`config.mk`:
```
export PLATFORM = ihp-sg13g2
export DESIGN_NAME = tdm_slot_sequencer_flat
export DESIGN_NICKNAME = d
export VERILOG_FILES = /design/src/rtl/tdm_slot_sequencer_if.sv /design/src/rtl/tdm_slot_sequencer.sv /design/src/flat_wrapper.sv
export SDC_FILE = /design/constraint.sdc
export NUM_CORES = 1
export LEC_CHECK = 0
export BUFFER_PORTS_ARGS = -buffer_cell sg13g2_buf_1
export CAP_MARGIN = 40
export CORE_MARGIN = 18
export CORE_UTILIZATION = 57
export CTS_CLUSTER_SIZE = 4
export DETAILED_ROUTE_END_ITERATION = 8
export GPL_TIMING_DRIVEN = 0
export PLACE_DENSITY = 0.92
export SYNTH_ARGS = -nofsm -noshare
export SYNTH_HDL_FRONTEND = slang
export SYNTH_SLANG_ARGS = --single-unit
```
`constraint.sdc`:
```
create_clock -name clk -period 1.8 [get_ports clk]
set_input_delay 0.18 -clock clk [delete_from_list [all_inputs] [get_ports clk]]
set_output_delay 0.18 -clock clk [all_outputs]
set_load 0.02 [all_outputs]
```
`src/rtl/tdm_slot_sequencer_if.sv`:
```
// Control and select bundle between a slot sequencer and its host.
// The host drives the run controls and observes the select lines and strobes.
interface tdm_slot_sequencer_if #(
    parameter int DWELL_W = 4
);
    logic               start;
    logic               stop;
    logic               continuous;
    logic [3:0]         chan_en;
    logic [DWELL_W-1:0] dwell;
    logic               s1;
    logic               s0;
    logic               slot_valid;
    logic               slot_first;
    logic               frame_sync;
    logic               frame_done;
    logic               busy;

    modport master (
        output start, stop, continuous, chan_en, dwell,
        input  s1, s0, slot_valid, slot_first, frame_sync, frame_done, busy
    );

    modport slave (
        input  start, stop, continuous, chan_en, dwell,
        output s1, s0, slot_valid, slot_first, frame_sync, frame_done, busy
    );
endinterface

```
`src/rtl/tdm_slot_sequencer.sv`:
```
// Steps the 4:1 MUX / 1:4 DEMUX select through the enabled channels, holding each for dwell+1 cycles.
// Outputs are registered; they describe the cycle that follows the edge that computed them.
module tdm_slot_sequencer #(
    parameter int DWELL_W = 4
) (
    input  logic                 clk,
    input  logic                 rst,
    tdm_slot_sequencer_if.slave  bus
);
    typedef enum logic {IDLE, SLOT} state_t;

    state_t             state, state_n;
    logic [1:0]         chan, chan_n;
    logic [DWELL_W-1:0] cnt, cnt_n;
    logic [DWELL_W-1:0] dwell_q, dwell_n;
    logic [3:0]         mask_q, mask_n;
    logic               stop_q, stop_n;

    logic               s1_n, s0_n, valid_n, first_n, sync_n, done_n, busy_n;
    logic [2:0]         cur_next;
    logic [2:0]         new_next;

    function automatic logic [1:0] low_ch(input logic [3:0] m);
        logic [1:0] r;
        r = 2'd0;
        for (int k = 3; k >= 0; k--) begin
            if (m[k]) r = 2'(k);
        end
        return r;
    endfunction

    // {found, channel} of the next enabled channel above ch
    function automatic logic [2:0] next_above(input logic [3:0] m, input logic [1:0] ch);
        logic [2:0] r;
        r = 3'b000;
        for (int k = 3; k >= 0; k--) begin
            if (k > int'(ch) && m[k]) r = {1'b1, 2'(k)};
        end
        return r;
    endfunction

    always_comb begin
        state_n  = state;
        chan_n   = chan;
        cnt_n    = cnt;
        mask_n   = mask_q;
        dwell_n  = dwell_q;
        stop_n   = stop_q;
        cur_next = next_above(mask_q, chan);

        unique case (state)
            IDLE: begin
                stop_n = 1'b0;
                if (bus.start && bus.chan_en != 4'b0000) begin
                    mask_n  = bus.chan_en;
                    dwell_n = bus.dwell;
                    chan_n  = low_ch(bus.chan_en);
                    cnt_n   = '0;
                    state_n = SLOT;
                end
            end
            SLOT: begin
                if (bus.stop) stop_n = 1'b1;
                if (cnt == dwell_q) begin
                    cnt_n = '0;
                    if (cur_next[2]) begin
                        chan_n = cur_next[1:0];
                    end else if (bus.continuous && !(stop_q || bus.stop)
                                 && bus.chan_en != 4'b0000) begin
                        mask_n  = bus.chan_en;
                        dwell_n = bus.dwell;
                        chan_n  = low_ch(bus.chan_en);
                    end else begin
                        state_n = IDLE;
                        stop_n  = 1'b0;
                    end
                end else begin
                    cnt_n = cnt + 1'b1;
                end
            end
            default: state_n = IDLE;
        endcase

        // Outputs for the upcoming cycle, derived from the next-state registers
        new_next = next_above(mask_n, chan_n);
        s1_n     = 1'b0;
        s0_n     = 1'b0;
        valid_n  = 1'b0;
        first_n  = 1'b0;
        sync_n   = 1'b0;
        done_n   = 1'b0;
        busy_n   = 1'b0;
        if (state_n == SLOT) begin
            s1_n    = chan_n[1];
            s0_n    = chan_n[0];
            valid_n = 1'b1;
            busy_n  = 1'b1;
            first_n = (cnt_n == '0);
            sync_n  = (cnt_n == '0) && (chan_n == low_ch(mask_n));
            done_n  = (cnt_n == dwell_n) && !new_next[2];
        end
    end

    always_ff @(posedge clk) begin
        if (rst) begin
            state          <= IDLE;
            chan           <= 2'd0;
            cnt            <= '0;
            mask_q         <= 4'b0000;
            dwell_q        <= '0;
            stop_q         <= 1'b0;
            bus.s1         <= 1'b0;
            bus.s0         <= 1'b0;
            bus.slot_valid <= 1'b0;
            bus.slot_first <= 1'b0;
            bus.frame_sync <= 1'b0;
            bus.frame_done <= 1'b0;
            bus.busy       <= 1'b0;
        end else begin
            state          <= state_n;
            chan           <= chan_n;
            cnt            <= cnt_n;
            mask_q         <= mask_n;
            dwell_q        <= dwell_n;
            stop_q         <= stop_n;
            bus.s1         <= s1_n;
            bus.s0         <= s0_n;
            bus.slot_valid <= valid_n;
            bus.slot_first <= first_n;
            bus.frame_sync <= sync_n;
            bus.frame_done <= done_n;
            bus.busy       <= busy_n;
        end
    end
endmodule

```
`src/flat_wrapper.sv`:
```
// flat-port wrapper written by rule: the top's interface ports become plain ports
module tdm_slot_sequencer_flat 
#(
    parameter int DWELL_W = 4
)
  (clk, rst, bus_start, bus_stop, bus_continuous, bus_chan_en, bus_dwell, bus_s1, bus_s0, bus_slot_valid, bus_slot_first, bus_frame_sync, bus_frame_done, bus_busy);
  tdm_slot_sequencer_if #(.DWELL_W(DWELL_W)) bus_i ();
  input  logic clk;
  input  logic rst;
  input wire logic [$bits(bus_i.start)-1:0] bus_start;
  input wire logic [$bits(bus_i.stop)-1:0] bus_stop;
  input wire logic [$bits(bus_i.continuous)-1:0] bus_continuous;
  input wire logic [$bits(bus_i.chan_en)-1:0] bus_chan_en;
  input wire logic [$bits(bus_i.dwell)-1:0] bus_dwell;
  output wire logic [$bits(bus_i.s1)-1:0] bus_s1;
  output wire logic [$bits(bus_i.s0)-1:0] bus_s0;
  output wire logic [$bits(bus_i.slot_valid)-1:0] bus_slot_valid;
  output wire logic [$bits(bus_i.slot_first)-1:0] bus_slot_first;
  output wire logic [$bits(bus_i.frame_sync)-1:0] bus_frame_sync;
  output wire logic [$bits(bus_i.frame_done)-1:0] bus_frame_done;
  output wire logic [$bits(bus_i.busy)-1:0] bus_busy;
  assign bus_i.start = bus_start;
  assign bus_i.stop = bus_stop;
  assign bus_i.continuous = bus_continuous;
  assign bus_i.chan_en = bus_chan_en;
  assign bus_i.dwell = bus_dwell;
  assign bus_s1 = bus_i.s1;
  assign bus_s0 = bus_i.s0;
  assign bus_slot_valid = bus_i.slot_valid;
  assign bus_slot_first = bus_i.slot_first;
  assign bus_frame_sync = bus_i.frame_sync;
  assign bus_frame_done = bus_i.frame_done;
  assign bus_busy = bus_i.busy;
  tdm_slot_sequencer #(.DWELL_W(DWELL_W)) u_core (.clk(clk), .rst(rst), .bus(bus_i));
endmodule
```
After elaboration in Yosys (flattened, before gate mapping)

Index checks and enable logic that the tools add are counted.

Reduce and logical (&&, ||, !) cells: 17
Bitwise operators: 2
Equality and inequality tests: 3
$lt $le $gt $ge: 6
Mux-type cells: 44
Add/sub/neg operators: 1

Operators by type and width:

| kind                                              | number |
|---|---|
| 2-to-1 mux 4 bit                                  | 10 |
| 2-to-1 mux 2 bit                                  | 13 |
| one-hot mux 4 bit (2 select lines)                | 3 |
| 2-to-1 mux 3 bit                                  | 6 |
| logical AND 1 bit                                 | 11 |
| 2-to-1 mux 1 bit                                  | 9 |
| equality test 4 bit                               | 2 |
| > comparator 2 bit, first input constant          | 4 |
| adder 4 x 1 -> 4 bit, second input constant       | 1 |
| > comparator 1 x 2 -> 1 bit, first input constant | 2 |
| zero test 4 bit                                   | 1 |
| one-hot mux 1 bit (2 select lines)                | 2 |
| one-hot mux 2 bit (2 select lines)                | 1 |
| nonzero test 4 bit                                | 1 |
| equality test 2 bit                               | 1 |
| zero test 1 bit                                   | 2 |
| NOT 1 bit                                         | 2 |
| OR reduction 2 bit                                | 1 |
| logical OR 1 bit                                  | 1 |

Output and inout bits: 7
Register bits after elaboration: 22
Bits of input ports: 13
Logic and storage cells: 85

Depth between registers and ports, before layout

Gate-level depths: netlist of run 1.

Depth in word-level cells: 15
Mapped depth: 10
Gate-level depth less buffers: 8

Worst setup path before layout of run 1

OpenSTA, ideal clock, no wires.

Path type: reg2reg
From: reg u_core.cnt[2]
To: reg u_core.bus.frame_sync (netlist name)
Path slack: 0.222 ns
Path buffers: 1
Cell stages (with the launch flop): 10
Data required time: 1.681 ns
Clock period less this slack: 1.578 ns
Arrival: 1.459 ns
Library setup time: 0.119 ns
Cells stage by stage: dfrbpq_1 > xor2_1 > nor4_2 > nand4_1 > buf_4 > a221oi_1 > nand4_1 > o21ai_1 > xor2_1 > and3_1

Word-level cells in the longest chain between the ends: 10
Elaborated cells on any way between the ends: 21
Those cells by class: 1 x add/sub; 2 x eq/ne; 14 x mux; 1 x bitwise; 3 x reduce/logical

Ends and longest elaborated chain:

| element                            | line                      | text |
|---|---|---|
| start, declared                    | tdm_slot_sequencer.sv:14  | `logic [DWELL_W-1:0] cnt, cnt_n;` |
| start signal, assigned             | tdm_slot_sequencer.sv:122 | `cnt <= cnt_n;` |
| equality test 4 bit                | tdm_slot_sequencer.sv:64  | `if (cnt == dwell_q) begin` |
| 2-to-1 mux 4 bit                   | tdm_slot_sequencer.sv:64  |  |
| one-hot mux 4 bit (2 select lines) | tdm_slot_sequencer.sv:51  | `unique case (state)` |
| 2-to-1 mux 2 bit (4 in a row)      | tdm_slot_sequencer.sv:27  | `if (m[k]) r = 2'(k);` |
| 2-to-1 mux 2 bit                   | tdm_slot_sequencer.sv:93  | `if (state_n == SLOT) begin` |
| equality test 2 bit                | tdm_slot_sequencer.sv:99  | `sync_n = (cnt_n == '0) && (chan_n == low_ch(mask_n));` |
| logical AND 1 bit                  | tdm_slot_sequencer.sv:99  |  |

Parallel ways exist; a longest one is shown, timed or not. The select of a mux whose other input is x is not followed.
A chain may end at the register's enable or synchronous reset.

Worst setup path after layout of run 1

From: reg u_core.cnt[1]
To: reg u_core.bus.frame_sync (netlist name)

Word-level cells in the longest chain between the ends: 10
Elaborated cells on any way between the ends: 21
Those cells by class: 1 x add/sub; 2 x eq/ne; 14 x mux; 1 x bitwise; 3 x reduce/logical

Ends and longest elaborated chain:

| element                            | line |
|---|---|
| equality test 4 bit                | tdm_slot_sequencer.sv:64 |
| 2-to-1 mux 4 bit                   | tdm_slot_sequencer.sv:64 |
| one-hot mux 4 bit (2 select lines) | tdm_slot_sequencer.sv:51 |
| 2-to-1 mux 2 bit (4 in a row)      | tdm_slot_sequencer.sv:27 |
| 2-to-1 mux 2 bit                   | tdm_slot_sequencer.sv:93 |
| equality test 2 bit                | tdm_slot_sequencer.sv:99 |
| logical AND 1 bit                  | tdm_slot_sequencer.sv:99 |

Parallel ways exist; a longest one is shown, timed or not. The select of a mux whose other input is x is not followed.

==> results of run 1 <==
==> state kept, by name, indices dropped and copies added, names as in the netlist, 2 cells and up <==
name	count
u_core.chan	2
u_core.cnt	4
u_core.dwell_q	4
u_core.mask_q	4
==> cells in the mapped netlist, types with 2 or more instances <==
cell,count,area share
dfrbpq_1,21,0.45
nor2_1,19,0.060
o21ai_1,12,0.047
a21oi_1,10,0.039
nor2b_1,8,0.032
xor2_1,8,0.051
inv_1,7,0.017
nand2_1,6,0.019
nand3_1,6,0.024
mux2_1,5,0.039
and2_1,4,0.016
nor3_1,4,0.016
nor4_1,4,0.019
xnor2_1,4,0.025
a21o_1,3,0.017
a221oi_1,3,0.019
and3_1,3,0.017
nand2b_1,3,0.012
nand4_1,3,0.014
a22oi_1,2,0.0094
buf_1,2,0.0063
==> area by class of cell <==
class / count / area (sq um)
fill: 180 / 1050
sequential: 21 / 1030
inverter: 7 / 38.1
clock buffer: 5 / 45.4
tie: 21 / 152
multi-input combinational: 114 / 1190
clock inverter: 3 / 16.3
buffer: 4 / 38.1
timing repair buffer: 31 / 243
==> routing by layer <==
metal / routed length, um / GRT usage / up-vias
Metal5: 20 / 0 / -
Metal3: 1660 / 0.0866 / 80
Metal4: 299 / 0 / 2
Metal1: - / - / 625
Metal2: 2510 / 0.188 / 543
==> worst register-to-register path: stages (launching register included) <==
cell and delay (ps):
dfrbpq_2 210, xor2_1 110, nor4_2 200, nand4_1 160
buf_4 120, a221oi_1 210, nand4_1 180, o21ai_1 150
xor2_1 130, and3_1 120
==> metrics by stage <==
step	setup WS [ps]	std cells	area (sq um)	hold slack, ps	utilization
after CTS	12.7	197	2660	230	0.700
final	83.7	206	2760	256	0.725
after floorplan	222	167	2440	236	-
after detailed placement	-193	187	2590	398	0.680
after global placement	-64.2	186	2580	388	0.678
after global routing	-29.5	206	2760	248	0.725
==> final timing paths <==
check	from	cells past startpoint	endpoint	slack (ps)
worst max-delay path	u_core.cnt[1]	9	u_core.bus.frame_sync	80
worst min-delay path	rst	2	u_core.mask_q[3]	260
worst max register to register	u_core.cnt[1]	9	u_core.bus.frame_sync	80
worst min register to register	u_core.stop_q	2	u_core.stop_q	420
==> placed cells by master (no fill, tap or decap), types with 2 or more instances in the layout <==
| master | synthesis | routed |
|---|---|---|
| and2_1 | 4 | 4 |
| nand2_1 | 6 | 6 |
| xnor2_1 | 4 | 4 |
| nor4_1 | 4 | 4 |
| a21o_1 | 3 | 3 |
| o21ai_1 | 12 | 12 |
| nor2_1 | 19 | 19 |
| inv_1 | 7 | 10 |
| dfrbpq_1 | 21 | 18 |
| a21oi_1 | 10 | 10 |
| nor3_1 | 4 | 4 |
| nor2b_1 | 8 | 7 |
| a221oi_1 | 3 | 3 |
| and3_1 | 3 | 3 |
| buf_1 | 2 | 31 |
| nand4_1 | 3 | 3 |
| nand3_1 | 6 | 6 |
| buf_2 | 1 | 7 |
| nand2b_1 | 3 | 3 |
| xor2_1 | 8 | 8 |
| dfrbpq_2 | 0 | 3 |
| a22oi_1 | 2 | 2 |
| tiehi | 1 | 21 |
| mux2_1 | 5 | 5 |
==> kinds of logic after synthesis <==
| family | Yosys count | synth area share |
|---|---|---|
| AND/OR/NAND/NOR | 67 | 0.269 |
| AO/OA/AOI/OAI | 30 | 0.132 |
| flip-flops | 21 | 0.448 |
| XOR/XNOR | 12 | 0.0758 |
| buffers and inverters | 11 | 0.0332 |
| multiplexers | 5 | 0.0395 |
| other | 1 | 0.00316 |
==> power by group through the flow <==
stage | logic [mW] | clock network, mW | registers, mW
3_5_place_dp | 0.181 | 0 | 0.695
3_3_place_gp | 0.173 | 0 | 0.693
2_1_floorplan | 0.127 | 0 | 0.698
4_1_cts | 0.186 | 0.161 | 0.683
5_1_grt | 0.222 | 0.180 | 0.684
6_report | 0.201 | 0.158 | 0.684
==> repair_timing <==
item / in CTS / in global routing
hold buffers: 0 / 0
gates resized for setup: 0 / 4
pin swaps: 2 / 8
setup buffers: 2 / 9
endpoints found under the setup margin: 1 / 2
==> metrics.csv, run 1 <==
metric;value;unit
status;complete, no violations;
CP max-delay cell;dfrbpq_2;
Die H;99.5;um
Sink Count;21;
Final period util;0.954;
antenna viol nets, final;0;
Slew Limit Fails;0;
Setup Skew;14.9;ps
CTS clk-pin slew, worst paths;80;ps
clock share of power;0.152;
initial antenna violation count;0;
Ports;20;
total power;1.04;mW
Final Hold Fails;0;
starting density of the core;0.604;
VDD IR max;0.00259;V
CP endpoint kind;register;
Mean Syn Cell Area;15.6;sq um
PortBufs;19;
max cap viols;0;
WL/cell;21.8;um
max-fanout violation count;0;
GRT overflow;0;
critical path cell sequence;xor2_1, nor4_2, nand4_1, buf_4, a221oi_1, nand4_1, o21ai_1, xor2_1, and3_1;
share of post-route cells with drive strength above 1;0.0825;
Leak;78.7;nW
H-tree Lvls;2;
Tapcells;0;
die area;9900;sq um
Die W;99.5;um
prevailing post-synth register cell;dfrbpq_1;
Slew @ Worst Pin;363;ps
via count;1250;
nets;218;
synthesized flop and latch total;21;
switching pwr;0.229;mW
core area;3800;sq um
Worst Path Required;1860;ps
Layout area overhead;20.0;%
Routed WL;4490;um
Comb pwr share;0.192;
CP Class;reg -> reg;
sequential fraction of the synthesis area;0.448;
worst skew pair latency;190;ps
HPWL Detailed;3580;um
number of global-route vias before repair;1115;
RSZ-0062 raised after global routing;true;
Slew HR;0.855;
setup_tns;0;ps
Hold Path Class;in -> reg;
Tot GR Track Use;0.0653;
DRC viols;0;
Gate Count Post-Synth;147;
row count;16;
first-pass GRT wire length;6950;um
DRT iter0 DRCs;114;
Clock Tree Buf Depth;2;
Pwr Density;378;nW/um^2
largest net degree at the start of global routing;9;
CTS tree;built;
GP Congestion;0.436;
internal power;0.813;mW
CP bufs+invs;1;
WP data arrival;1780;ps
Critical Path Max Stage Delay;210;ps
crit-path leading delay family;simple AND/OR/NAND/NOR gates;
CTS buffer count;5;
Synth cell types;31;
# setup viols final;0;
Final Critical Period;1720;ps
CP max FO;5;
Synth Warn #;1;
sw frac;0.220;
ant diodes;0;
DRT Pass-1 Iters;4;
Netlist Area Pre-Place;2300;sq um
vias per cell;6.07;
Achievable Freq;583;MHz
root buffer cell;buf_2;
CP startpoint kind;register;
Reg power frac;0.656;
Power figures use the tool's default switching activity.
==> inputs of run 2 (changes only) <==
- BUFFER_PORTS_ARGS: -buffer_cell sg13g2_buf_1 -> -buffer_cell sg13g2_buf_4
- CORE_AREA: unset -> 18 18 81 84
- CORE_MARGIN: 18 -> unset
- CORE_UTILIZATION: 57 -> unset
- DIE_AREA: unset -> 0 0 99 102
- PLACE_DENSITY: 0.92 -> 0.94
- clock period: 1.8 -> 2.2 ns (I/O delays scaled with it)
==> metrics.csv, run 2 (synthesized netlist as in run 1, its figures left out) <==
metric;value;unit;change
status;complete, no violations;;unchanged
starting density of the core;0.573;;was 0.604
# fillers;191;;was 180
post-cts repair resize count;0;;unchanged
total power;0.860;mW;was 1.04 mW
GRT overflow;0;;unchanged
CP Class;reg -> reg;;unchanged
Final Hold Fails;0;;unchanged
PortBufs;19;;unchanged
CP startpoint;u_core.cnt[1];;unchanged
Reg power frac;0.650;;was 0.656
CTS buffer count;5;;unchanged
nets;207;;was 218
ant diodes;0;;unchanged
die area;10100;sq um;was 9900 sq um
Clock Tree Buf Depth;2;;unchanged
setup_tns;0;ps;unchanged
Post-Route Utilization;0.695;;was 0.725
core area;4010;sq um;was 3800 sq um
H-tree Lvls;2;;unchanged
WP data arrival;1950;ps;was 1780 ps
sw frac;0.220;;about the same
CTS tree;built;;unchanged
# setup viols final;0;;unchanged
Pwr Density;309;nW/um^2;was 378 nW/um^2
Die H;102;um;was 99.5 um
Comb pwr share;0.191;;was 0.192
Ports;20;;unchanged
hold_buf cts;0;;unchanged
wl on Metal2;2050;um;was 2510 um
Achievable Freq;535;MHz;was 583 MHz
DRT iter0 DRCs;49;;was 114
Worst Path Required;2280;ps;was 1860 ps
root buffer cell;buf_2;;unchanged
via count;1185;;was 1250
area taken by multi-input logic gates;1180;sq um;was 1190 sq um
worst skew pair latency;210;ps;was 190 ps
Slew Limit Fails;0;;unchanged
Largest regs;u_core.cnt: 4 flops, u_core.dwell_q: 4 flops, u_core.mask_q: 4 flops;;unchanged
Slew HR;0.856;;was 0.855
Layout area overhead;21.3;%;was 20.0%
max cap viols;0;;unchanged
row count;17;;was 16
Slew @ Worst Pin;361;ps;was 363 ps
Sink Count;21;;unchanged
CP max FO;8;;was 5
Hold Path Class;in -> reg;;unchanged
vias per cell;6.08;;was 6.07
Final period util;0.850;;was 0.954
WL Metal4;356;um;was 299 um
Worst Reg2Reg Path Length in Cells;9;;unchanged
switching pwr;0.189;mW;was 0.229 mW
DR WL Metal3;1710;um;was 1660 um
Routed WL;4120;um;was 4490 um
commonest non-fill, non-tap cells in the layout;dfrbpq_1 (21), tiehi (21), buf_4 (20), nor2_1 (19), o21ai_1 (12);;was buf_1 (31), tiehi (21), nor2_1 (19), dfrbpq_1 (18), o21ai_1 (12)
share of post-route cells with drive strength above 1;0.154;;was 0.0825
CTS clk-pin slew, worst paths;70;ps;was 80 ps
CP startpoint kind;register;;unchanged
antenna viol nets, final;0;;unchanged
DRT Pass-1 Iters;4;;unchanged
Final Critical Period;1870;ps;was 1720 ps
max-fanout violation count;0;;unchanged
GP Congestion;0.451;;was 0.436
VDD IR max;0.00208;V;was 0.00259 V
Setup Skew;13.4;ps;was 14.9 ps
first-pass GRT wire length;6830;um;was 6950 um
Tot GR Track Use;0.0626;;was 0.0653
hold depth;2;;unchanged
DRC viols;0;;unchanged
postcts setup bufs;0;;was 2
HP Start;rst;;unchanged
Leak;93.1;nW;was 78.7 nW
initial antenna violation count;0;;unchanged
CP endpoint kind;register;;unchanged
RSZ-0062 raised after global routing;false;;was true
Tapcells;0;;unchanged
worst reg2reg startpoint;u_core.cnt[1];;unchanged
largest net degree at the start of global routing;9;;unchanged
clock share of power;0.159;;was 0.152
Seq. cell area;1030;sq um;about the same
HPWL Detailed;3340;um;was 3580 um
internal power;0.671;mW;was 0.813 mW
Die W;99;um;was 99.5 um
WL/cell;21.1;um;was 21.8 um
number of global-route vias before repair;1105;;was 1115
run 2: cell type report:
class / count / area share
multi-input combinational: 114 / 0.425
sequential: 21 / 0.369
timing repair buffer: 20 / 0.102
tie: 21 / 0.0547
clock buffer: 5 / 0.0163
buffer: 4 / 0.0137
inverter: 7 / 0.0137
clock inverter: 3 / 0.00586
run 2: power groups by stage:
stage / combinational, mW / sequential, mW / clock, mW
floorplan: 0.104 / 0.571 / 0
global placement: 0.155 / 0.568 / 0
detailed placement: 0.161 / 0.569 / 0
CTS: 0.162 / 0.559 / 0.141
global route: 0.181 / 0.560 / 0.158
finish: 0.164 / 0.559 / 0.137
run 2: worst max-delay path, cell delays in order (launching register included):
cell      delay (ps)
dfrbpq_1         230
xor2_1           120
nor4_2           300
nand4_1          160
buf_4            140
a221oi_1         220
nand4_1          170
o21ai_1          130
xor2_1           140
and3_1           140
run 2: metal layers:
layer | vias up | global-route usage | share of wire
Metal4 | 0 | 0.00282 | 0.086
Metal1 | 602 | - | -
Metal2 | 505 | 0.162 | 0.50
Metal3 | 78 | 0.0929 | 0.42
Metal5 | - | 0 | 0
run 2: worst paths after layout:
kind	slack, ps	endpoint
max	330	u_core.bus.frame_sync
min	170	u_core.chan[1]
max reg2reg	330	u_core.bus.frame_sync
min reg2reg	440	u_core.stop_q
run 2: through the flow:
| step | area (sq um) | setup slack [ps] | hold slack [ps] | instances |
|---|---|---|---|---|
| final | 2790 | 330 | 167 | 195 |
| after detailed placement | 2730 | 350 | 395 | 187 |
| after global placement | 2720 | 360 | 385 | 186 |
| after global routing | 2790 | 127 | 149 | 195 |
| after floorplan | 2440 | 619 | 276 | 167 |
| after CTS | 2790 | 351 | 165 | 195 |
==> inputs of run 3 (changes only) <==
- CORE_AREA: 18 18 81 84 -> unset
- CORE_MARGIN: unset -> 18
- CORE_UTILIZATION: unset -> 51
- DIE_AREA: 0 0 99 102 -> unset
- PLACE_DENSITY: 0.94 -> 0.87
- clock period: 2.2 -> 1.6 ns (I/O delays scaled with it)
==> metrics.csv, run 3 (synthesized netlist as in run 1, its figures left out) <==
metric;value;unit;change
status;finished, violations left;;was complete, no violations
failing checks;setup timing;;
Leak;94.7;nW;was 93.1 nW
Critical Path Max Stage Delay;230;ps;was 300 ps
root buffer cell;buf_2;;unchanged
HPWL Detailed;3510;um;was 3340 um
Die W;103;um;was 99 um
Post-Route Utilization;0.691;;was 0.695
DP Area;2730;sq um;unchanged
reg-to-reg endpoint;u_core.bus.frame_sync;;unchanged
# setup viols final;2;;was 0
H-tree Lvls;2;;unchanged
largest net degree at the start of global routing;9;;unchanged
r2r setup slk;-130;ps;was 330 ps
initial antenna violation count;0;;unchanged
Ports;20;;unchanged
CTS buffer count;5;;unchanged
CTS clk-pin slew, worst paths;80;ps;was 70 ps
nets;225;;was 207
Worst Path Required;1680;ps;was 2280 ps
DR WL Metal3;1840;um;was 1710 um
hold depth;2;;unchanged
slack of the critical path;-135;ps;was 330 ps
Final Hold Fails;0;;unchanged
design area;2960;sq um;was 2790 sq um
Tapcells;0;;unchanged
DRC viols;0;;unchanged
Routed WL;4990;um;was 4120 um
commonest non-fill, non-tap cells in the layout;tiehi (21), buf_4 (20), buf_1 (18), nor2_1 (18), dfrbpq_1 (13);;was dfrbpq_1 (21), tiehi (21), buf_4 (20), nor2_1 (19), o21ai_1 (12)
antenna viol nets, final;0;;unchanged
Final period util;1.08;;was 0.850
DRT iter0 DRCs;115;;was 49
worst skew pair latency;210;ps;about the same
WP data arrival;1820;ps;was 1950 ps
vias per cell;6.17;;was 6.08
hold_buf cts;0;;unchanged
Slew Limit Fails;0;;unchanged
Setup Skew;17.5;ps;was 13.4 ps
Achievable Freq;576;MHz;was 535 MHz
WL Metal4;514;um;was 356 um
GP Congestion;0.470;;was 0.451
crit-path leading delay family;simple AND/OR/NAND/NOR gates;;unchanged
number of global-route vias before repair;1191;;was 1105
Slew @ Worst Pin;271;ps;was 361 ps
CP endpoint kind;register;;unchanged
Worst Reg2Reg Path Length in Cells;9;;unchanged
Layout area overhead;29.1;%;was 21.3%
Hold Path Class;in -> reg;;unchanged
HP Start;rst;;unchanged
Die H;103;um;was 102 um
CP max-delay cell;nand4_1;;was nor4_2
CP Class;reg -> reg;;unchanged
hold endpoint;u_core.cnt[0];;was u_core.chan[1]
RSZ-0062 raised after global routing;true;;was false
row count;17;;unchanged
PortBufs;19;;unchanged
share of post-route cells with drive strength above 1;0.216;;was 0.154
GRT overflow;0;;unchanged
CTS tree;built;;unchanged
Tot GR Track Use;0.0695;;was 0.0626
DRT Pass-1 Iters;4;;unchanged
core area;4290;sq um;was 4010 sq um
wl on Metal2;2640;um;was 2050 um
Slew HR;0.892;;was 0.856
critical path cell sequence;xor2_1, nor4_2, nand4_1, buf_4, a221oi_1, nand4_1, o21ai_1, xor2_1, and3_1;;unchanged
Hold Slack;107;ps;was 167 ps
Final Critical Period;1730;ps;was 1870 ps
Clock Tree Buf Depth;2;;unchanged
total power;1.23;mW;was 0.860 mW
WL/cell;23.4;um;was 21.1 um
first-pass GRT wire length;7950;um;was 6830 um
via count;1315;;was 1185
CP startpoint kind;register;;unchanged
max cap viols;0;;unchanged
Largest regs;u_core.cnt: 4 flops, u_core.dwell_q: 4 flops, u_core.mask_q: 4 flops;;unchanged
ant diodes;0;;unchanged
CP max FO;3;;was 8
Sink Count;21;;unchanged
Placement Setup Slack;-312;ps;was 350 ps
die area;10600;sq um;was 10100 sq um
max-fanout violation count;0;;unchanged
worst reg2reg startpoint;u_core.dwell_q[2];;was u_core.cnt[1]
Pwr Density;413;nW/um^2;was 309 nW/um^2
starting density of the core;0.536;;was 0.573
CP bufs+invs;1;;unchanged
VDD IR max;0.00455;V;was 0.00208 V
most common cell after layout, fill and taps aside;tiehi;;
[run 3: layer usage]
metal	vias up	GRT usage	share of wire
Metal3	106	0.0896	0.37
Metal4	0	0.00185	0.10
Metal2	567	0.202	0.53
Metal1	642	-	-
Metal5	-	0	0
[run 3: worst max-delay path by stage]
stage | startpoint | endpoint | slack [ps] | cells past startpoint
floorplan | u_core.cnt[2] | u_core.bus.frame_sync | 20 | 9
global placement | bus_chan_en[0] | u_core.bus.frame_sync | -210 | 11
detailed placement | bus_chan_en[0] | u_core.bus.frame_sync | -310 | 11
CTS | u_core.cnt[0] | u_core.bus.frame_sync | -120 | 9
global route | u_core.dwell_q[2] | u_core.bus.frame_sync | -240 | 9
finish | u_core.dwell_q[2] | u_core.bus.frame_sync | -130 | 9
[run 3: layout make-up]
class,count,area (sq um)
plain buffers,4,38.1
multi-input cells,114,1210
fillers,227,1320
flip-flops and latches,21,1040
inverters,7,38.1
tie cells,21,152
clock buffers,5,45.4
clock inverters,3,16.3
repair buffers,38,419
[run 3: report_power, final]
| part | switching, mW | internal (mW) | total, mW |
|---|---|---|---|
| Clock | 0.124 | 0.0683 | 0.193 |
| Sequential | 0.0179 | 0.754 | 0.771 |
| Combinational | 0.143 | 0.118 | 0.261 |
| Total | 0.285 | 0.940 | 1.23 |
[run 3: worst register-to-register path, stage delays in order, from the launching register on]
cell      delay (ps)
dfrbpq_2         210
xor2_1           110
nor4_2           180
nand4_1          130
buf_4            110
a221oi_1         210
nand4_1          230
o21ai_1          170
xor2_1           140
and3_1           130
[run 3: timing repair]
action,in CTS,in global routing
pin swaps,7,9
hold endpoints to repair,0,0
gates resized for setup,8,5
setup buffers,16,2
setup endpoints to repair,2,3
[run 3: through the flow]
stage,setup TNS (ps),cells
after floorplan,0,167
after global routing,-392,213
after global placement,-342,186
after CTS,-117,211
final,-161,213
after detailed placement,-530,187
